<file path="src/rtl/aes_inv_cntx.sv">
// aes_inv_cntx: AES inverse-cipher round sequencer. It runs the shared forward
//   key schedule for NR steps and captures each round key. It then replays the
//   keys from NR down to 0 while driving the inverse-round enables.
// Latency: 1 accept step + NR key-expansion steps + NR+1 decrypt steps, counted
//   in start-high cycles. done rises on the edge that ends the last decrypt step.
// Backpressure: the sequencer advances only in cycles with start=1. With start=0
//   all state and the key store hold, and the outputs hold their values.
// Ports:
//   clk, rstn         clock; synchronous active-low reset
//   start             step enable
//   rk_in             round key from key expansion (cipher key in the accept cycle)
//   accept            idle, ready for a new key/ciphertext
//   rndNo             current round-key index
//   enbKS             key-expansion step enable
//   enbISR/ISB/AR/IMC inverse-round stage enables for the decrypt datapath
//   rk_out            round key for the current decrypt step (0 outside DEC)
//   done              operation complete; held until the next accept
//   completed_round   one-hot decrypt progress (bit0 at rndNo=NR-1)
module aes_inv_cntx #(
  parameter int NR = 10,
  parameter int KW = 128
) (
  input  logic          clk,
  input  logic          rstn,
  input  logic          start,
  input  logic [KW-1:0] rk_in,
  output logic          accept,
  output logic [3:0]    rndNo,
  output logic          enbKS,
  output logic          enbISR,
  output logic          enbISB,
  output logic          enbAR,
  output logic          enbIMC,
  output logic [KW-1:0] rk_out,
  output logic          done,
  output logic [NR-1:0] completed_round
);

  typedef enum logic [1:0] {
    IDLE   = 2'd0,
    KEYEXP = 2'd1,
    DEC    = 2'd2
  } phase_t;

  localparam logic [3:0] NR_C = 4'(NR);

  phase_t        phase_q, phase_d;
  logic [3:0]    cnt_q, cnt_d;
  logic          done_q, done_d;
  logic [KW-1:0] store_q [0:NR];

  logic          wr_en;
  logic [3:0]    wr_idx;
  logic          in_dec;

  // Next-state logic. Nothing moves unless start is high. A count outside
  // 0..NR or an unused phase encoding falls back to IDLE.
  always_comb begin
    phase_d = phase_q;
    cnt_d   = cnt_q;
    done_d  = done_q;
    wr_en   = 1'b0;
    // IDLE always captures into slot 0, whatever the counter holds.
    wr_idx  = (phase_q == IDLE) ? 4'd0 : cnt_q;
    if (start) begin
      case (phase_q)
        IDLE: begin
          wr_en   = 1'b1;
          phase_d = KEYEXP;
          cnt_d   = 4'd1;
          done_d  = 1'b0;
        end
        KEYEXP: begin
          if (cnt_q > NR_C) begin
            phase_d = IDLE;
            cnt_d   = 4'd0;
          end else begin
            wr_en = 1'b1;
            if (cnt_q == NR_C) begin
              // Last key captured. Decrypt starts at the same index.
              phase_d = DEC;
            end else begin
              cnt_d = cnt_q + 4'd1;
            end
          end
        end
        DEC: begin
          if (cnt_q > NR_C) begin
            phase_d = IDLE;
            cnt_d   = 4'd0;
          end else if (cnt_q == 4'd0) begin
            phase_d = IDLE;
            done_d  = 1'b1;
          end else begin
            cnt_d = cnt_q - 4'd1;
          end
        end
        default: begin
          phase_d = IDLE;
          cnt_d   = 4'd0;
        end
      endcase
    end
  end

  always_ff @(posedge clk) begin
    if (!rstn) begin
      phase_q <= IDLE;
      cnt_q   <= 4'd0;
      done_q  <= 1'b0;
      for (int i = 0; i <= NR; i++) begin
        store_q[i] <= '0;
      end
    end else begin
      phase_q <= phase_d;
      cnt_q   <= cnt_d;
      done_q  <= done_d;
      if (wr_en) begin
        for (int i = 0; i <= NR; i++) begin
          if (wr_idx == 4'(i)) begin
            store_q[i] <= rk_in;
          end
        end
      end
    end
  end

  // Output decode. Every output depends only on registered state.
  assign in_dec = (phase_q == DEC);
  assign accept = (phase_q == IDLE);
  assign rndNo  = (phase_q == KEYEXP || phase_q == DEC) ? cnt_q : 4'd0;
  assign enbKS  = (phase_q == KEYEXP);
  assign enbAR  = in_dec;
  // At the first decrypt step (rndNo=NR) only AddRoundKey runs. At the last
  // step (rndNo=0) InvMixColumns is skipped, mirroring the encrypt order.
  assign enbISR = in_dec && (rndNo < NR_C);
  assign enbISB = in_dec && (rndNo < NR_C);
  assign enbIMC = in_dec && (rndNo != 4'd0) && (rndNo < NR_C);
  assign done   = done_q;

  always_comb begin
    rk_out = '0;
    if (in_dec) begin
      for (int i = 0; i <= NR; i++) begin
        if (rndNo == 4'(i)) begin
          rk_out = store_q[i];
        end
      end
    end
  end

  always_comb begin
    completed_round = '0;
    for (int i = 0; i < NR; i++) begin
      completed_round[i] = in_dec && (rndNo == 4'(NR - 1 - i));
    end
  end

endmodule

</file>
<file path="config.mk">
export PLATFORM = ihp-sg13g2
export DESIGN_NAME = aes_inv_cntx
export DESIGN_NICKNAME = d
export VERILOG_FILES = /design/src/rtl/aes_inv_cntx.sv
export SDC_FILE = /design/constraint.sdc
export NUM_CORES = 2
export LEC_CHECK = 0
export BUFFER_PORTS_ARGS = -buffer_cell sg13g2_buf_2
export CAP_MARGIN = 0
export CORE_ASPECT_RATIO = 0.5
export CORE_MARGIN = 20
export CORE_UTILIZATION = 40
export DETAILED_ROUTE_END_ITERATION = 8
export GPL_TIMING_DRIVEN = 0
export PLACE_DENSITY_LB_ADDON = 0.1
export SYNTH_ARGS = -nofsm -noshare
export SYNTH_HDL_FRONTEND = slang
export SYNTH_SLANG_ARGS = --single-unit
</file>
<file path="constraint.sdc">
create_clock -name clk -period 1.3 [get_ports clk]
set_clock_uncertainty 0.1 [all_clocks]
set_input_delay 0.065 -clock clk [delete_from_list [all_inputs] [get_ports clk]]
set_output_delay 0.065 -clock clk [all_outputs]
set_load 0.05 [all_outputs]
</file>
## Word-level counts from Yosys, hierarchy flattened

Memory sizes are Yosys's and may differ from the RTL's.
Cells that the tools add are included.
W data, S select, Z words.

- Input bits: 131
- Memory bits (writable): 1408
- Flip-flop bits (word level): 7
- Memories kept: 1
- Output and inout bits: 149
- Word-level logic and storage cells: 157

Memories:

| memory | depth | width | rd ports | clocked after Yosys merged registers in | wr ports | RTL line | RTL |
|---|---|---|---|---|---|---|---|
| store_q | 11 | 128 | 11 | 0 | 11 | 50 | `logic [KW-1:0] store_q [0:NR];` |

- $add $sub $neg: 2
- $lt $le $gt $ge: 2
- Bitwise logic cells: 11
- Mux-type cells: 86
- Eq/ne operators: 29
- Reductions and logical operators: 23

Operators with widths:

| kind | number |
|---|---|
| $mux W128 | 23 |
| $mux W1 | 49 |
| $eq A4 B3 Y1 const B | 8 |
| $eq A4 B4 Y1 const B | 7 |
| $mux W4 | 6 |
| $eq A4 B2 Y1 const B | 4 |
| $logic_and A1 B1 Y1 | 13 |
| $logic_not A4 Y1 | 3 |
| $pmux W4 S3 | 1 |
| $or A1 B1 Y1 | 11 |
| $eq A4 B1 Y1 const B | 2 |
| $mux W2 | 4 |
| $ne A3 B1 Y1 const B | 2 |
| $pmux W2 S3 | 1 |
| $reduce_and A3 Y1 | 2 |
| $add A4 B1 Y4 const B | 1 |
| $gt A4 B4 Y1 const B | 1 |
| $lt A4 B4 Y1 const B | 1 |
| $pmux W1 S2 | 2 |
| $reduce_and A4 Y1 | 1 |
| $reduce_bool A4 Y1 | 1 |
| $sub A4 B1 Y4 const B | 1 |
| $ne A3 B2 Y1 const B | 1 |
| $ne A3 B3 Y1 const B | 1 |
| other kinds (7) | 7 |

## Longest topological paths before layout

- Depth after elaboration: 16
- Depth in mapped cells: 11
- Gate-level depth less buffers: 6

## Worst setup path after synthesis

No wires, ideal clock.

- Path type: reg-to-output
- Start: reg phase_q[0]
- End: out rk_out[104]
- Data arrival time: 1353 ps
- Required time: 1135 ps
- Cell stages (with the launch flop): 11
- Path buffers: 5
- Setup slack: -218 ps
- Cell sequence: dfrbpq_1 > buf_8 > xor2_1 > buf_8 > and3_1 > buf_4 > buf_8 > buf_8 > a22oi_1 > and2_1 > a21oi_1

- Cells in the longest elaborated chain, start to end: 16
- Elaborated cells between the ends (all ways): 27
- Those cells by class: 12 x eq/ne; 13 x mux; 2 x reduce/logical

Ends and longest elaborated chain:

| what | RTL line | RTL |
|---|---|---|
| from (decl) | 47 | `phase_t phase_q, phase_d;` |
| from (signal assigned) | 115 | `phase_q <= phase_d;` |
| $eq A2 B1 Y1 / $eq A2 B2 Y1 (equally long branches) | 131, 129 |  |
| $logic_or A1 B1 Y1 | 131 | `assign rndNo = (phase_q == KEYEXP \|\| phase_q == DEC) ? cnt_q : 4'd0;` |
| $mux W4 | 131 |  |
| $logic_not A4 Y1 | 145 | `if (rndNo == 4'(i)) begin` |
| $mux W128 (11 in series) | 145 |  |
| $mux W128 (*) | 143 | `if (in_dec) begin` |
| to (decl) | 34 | `output logic [KW-1:0] rk_out,` |

Mark *: on every way between the ends. The rest lies on a longest branch, timed or not.

## Final worst setup path

- Start: reg phase_q[0]
- End: out rk_out[41]

Same word-level chain as after synthesis.

==> impl_metrics.csv <==
group,metric,value,unit
run_status,outcome,"finished with violations",
run_status,violations,"fanout limit, setup timing",
power,p_leak,10500,nW
critical_path,crit_chain,"xor2_1, buf_8, buf_16, and3_2, buf_16, buf_1, buf_8, buf_8, buf_16, a22oi_1, and4_1, a21oi_2, buf_8",
finish,layout-drive-gt1-share,0.139,
global_routing,metal4_usage,0.0198,
global_routing,grt-ovfl-total,0,
power,irDropWorstVdd,36.4,mV
floorplanning,dieArea,0.364,mm2
critical_path,rr_startpoint,"phase_q[1]$_SDFFE_PN0P_",
place,dp_hpwl,410,mm
global_routing,grtUsagemetal2,0.337,
global_routing,grt_pass1_wl,670,mm
cts,clock_path_buffers,4,
sta,setup_ws,-1.12,ns
floorplanning,taps,0,
critical_path,reg2regPathDepth,12,
finish,num-nets-final,9968,
global_routing,grtUsagemetal3,0.327,
sta,worst_slew_pin_slew,1.01,ns
power,p_per_area,634,mW/mm2
sta,slew_headroom,0.596,
drt,post_drt_wl_per_cell,52.8,um
global_routing,grt_busiest_layer,"Metal2",
critical_path,setup.worst_path.end,"rk_out[41]",
floorplanning,fp.dieW,833,um
cts,cts-htree-levels,5,
drt,wl,522,mm
hold_path,hold_path_class,"reg2reg",
critical_path,crit_top_cell,"buf_8",
drt,vias,65457,
global_routing,antenna_found_initial,12,
yosys,yosys_warnings,1,
cts,clk_pin_slew,0.03,ns
yosys,ys_seq_area_frac,0.551,
cts,cts_buffers,218,
cts,cts_root_buffer,"buf_16",
cts,cts_tree,"built",
yosys,synthDominantCellAreaShare,0.551,
critical_path,cp-end-kind,"primary output",
floorplanning,ios,280,
global_routing,grtUsageTotal,0.177,
sta,hold_viol,0,
critical_path,rrSetupSlack,-1.03,ns
drt,drt_iter0_markers,6250,
critical_path,cp_max_fo,8,
global_routing,grt_max_degree,9,
floorplanning,start_util,0.404,
floorplanning,core_area,0.312,mm2
sta,fanout_violations,6,
place,port_buffers,149,
sta,period_needed,2.42,ns
critical_path,critPathLaunch,"phase_q[0]$_SDFFE_PN0P_",
yosys,syn_area_per_cell,17.4,um2
place,place.gp.congestion,0.524,
drt,vias_per_cell,6.63,
yosys,synth.distinct_cells,33,
sta,timing.hold.ws,0.191,ns
critical_path,slowest_stage,"and3_2",
sta,fin_crit_sh,1.86,
yosys,synth_top_cell_by_area,"dfrbpq_1",
sta,slew_viol_final,0,
yosys,synth_common_cells,"nand2_1 (1673), dfrbpq_1 (1415), o21ai_1 (1287)",
yosys,ys_ff_latch,1415,
drt,firstDrtPassIters,5,
drt,ant_nets,0,
sta,rsz0062_at_grt,"yes",
floorplanning,num_rows,104,
critical_path,start_kind,"flip-flop",
critical_path,cp_slowest_stage_delay,0.25,ns
cts,clock_sinks,1415,
cts,clk_latency,0.40,ns
sta,fmaxAchievable,413,MHz
hold_path,min-delay-start,"store_q[9][84]$_SDFFCE_PN0P_",
yosys,synth_most_common_cell,"nand2_1",
yosys,syn-cell-area,0.126,mm2
yosys,synthTopCellsByArea,"dfrbpq_1 (55%), nand2_1 (9.7%), o21ai_1 (9.3%)",
finish,fillers,16997,
critical_path,cp.arrival,2.26,ns
sta,setup_viol,1559,
drt,drc,0,
global_routing,grt_pass1_vias,62962,
finish,area_growth,31.2,%
yosys,synth-main-ff-cell,"dfrbpq_1",
critical_path,cp.required,1.13,ns
yosys,syn_inst,7213,
place,dp_slack,-2.43,ns
job,cap_violations,0,
floorplanning,die_h,437,um
critical_path,critPathKind,"reg2out",
critical_path,reg2reg_to,"store_q[9][4]$_SDFFCE_PN0P_",
## timing repair
| action | in CTS | in global routing |
|---|---|---|
| endpoints found under the setup margin | 1561 | 1563 |
| hold endpoints to repair | 1415 | 0 |
| hold buffers | 130 | 0 |
| setup buffers | 73 | 77 |
| resized for setup | 676 | 353 |
| pin swaps | 162 | 273 |
## stage by stage
step / total power, W / util / TNS (ns) / instances / cell area [um2]
5_1_grt: 0.106 / 0.529 / -1156.27 / 9851 / 165000
3_5_place_dp: 0.0636 / 0.457 / -1253.56 / 9355 / 143000
4_1_cts: 0.104 / 0.516 / -1135.25 / 9786 / 161000
6_report: 0.105 / 0.530 / -973.90 / 9872 / 165000
2_1_floorplan: 0.0621 / - / -14.86 / 8627 / 137000
3_3_place_gp: 0.0633 / 0.444 / -638.78 / 8776 / 138000
## cell usage in the layout (no fill, tap or decap), types with 2 or more instances in the layout
| master | synthesis | routed |
|---|---|---|
| buf_16 | 15 | 402 |
| and2_1 | 143 | 139 |
| nand3_1 | 516 | 516 |
| dfrbpq_2 | 0 | 3 |
| inv_2 | 3 | 3 |
| nor4_2 | 2 | 3 |
| nand2b_1 | 3 | 3 |
| dfrbpq_1 | 1415 | 1412 |
| antennanp | 0 | 21 |
| o21ai_1 | 1287 | 1287 |
| nor2b_1 | 6 | 4 |
| buf_8 | 288 | 512 |
| and2_2 | 0 | 4 |
| a21oi_1 | 49 | 9 |
| buf_4 | 168 | 177 |
| dlygate4sd3_1 | 0 | 130 |
| buf_2 | 80 | 120 |
| a22oi_1 | 771 | 771 |
| a21oi_2 | 91 | 131 |
| inv_1 | 263 | 263 |
| nor3_1 | 3 | 3 |
| tiehi | 1 | 1415 |
| buf_1 | 261 | 694 |
| a21o_1 | 4 | 4 |
| and4_2 | 0 | 9 |
| nor2b_2 | 0 | 2 |
| and4_1 | 130 | 121 |
| nor2_1 | 15 | 14 |
| nand4_1 | 2 | 2 |
| and3_1 | 15 | 14 |
| nand2_1 | 1673 | 1673 |
## critical path, delay by kind of cell (launching register included)
kind / cells / cell delay [ns]
buf+inv: 8 / 0.81
simple gates: 2 / 0.39
compound gates: 2 / 0.27
flops: 1 / 0.19
xor+xnor: 1 / 0.18
## per-layer routing
metal | wire length, um | part of all wire
Metal5 | 21600 | 0.041
Metal4 | 40200 | 0.077
Metal3 | 259000 | 0.50
Metal2 | 201000 | 0.38
## state kept, by name (all words and copies together), names as in the netlist
register	flops
cnt_q	4
done	1
phase_q	2
store_q	1408
## cell families (layout without fill, tap and decap cells)
| family | after synthesis | count (layout) | synth area share |
|---|---|---|---|
| DFF | 1415 | 1415 | 0.551 |
| AOI/OAI and AO/OA | 2203 | 2203 | 0.174 |
| xor gates and xnor gates | 2 | 2 | 0.000231 |
| and+or+nand+nor | 2513 | 2513 | 0.163 |
| buffers and inverters | 1078 | 2302 | 0.111 |
| other | 1 | 1436 | 0.0000577 |
| muxes | 1 | 1 | 0.000144 |
## layout make-up
cell class | count | area [um2] | area share
Antenna cell | 21 | 114 | 0.000693
Buffer | 804 | 14100 | 0.0857
Clock buffer | 233 | 10600 | 0.0640
Clock inverter | 1 | 5.44 | 0.0000330
Inverter | 266 | 1470 | 0.00888
Multi-Input combinational cell | 4719 | 42700 | 0.259
Sequential cell | 1415 | 69300 | 0.420
Tie cell | 1415 | 10300 | 0.0622
Timing Repair Buffer | 998 | 16400 | 0.0994
## where the power goes
part | total, W | internal, W | switching [W]
clock | 0.0409 | 0.0261 | 0.0148
combinational | 0.00428 | 0.00126 | 0.00302
sequential | 0.0596 | 0.0594 | 0.000137
total | 0.105 | 0.0868 | 0.0179
## worst min-delay path by stage
stage,to,depth (start not counted)
CTS,store_q[6][110]$_SDFFCE_PN0P_,4
detailed placement,store_q[3][83]$_SDFFCE_PN0P_,2
global route,store_q[0][110]$_SDFFCE_PN0P_,4
global placement,done$_SDFFE_PN0P_,2
floorplan,phase_q[0]$_SDFFE_PN0P_,3
finish,store_q[9][84]$_SDFFCE_PN0P_,2
No activity file was read; power rests on OpenSTA's default activity.
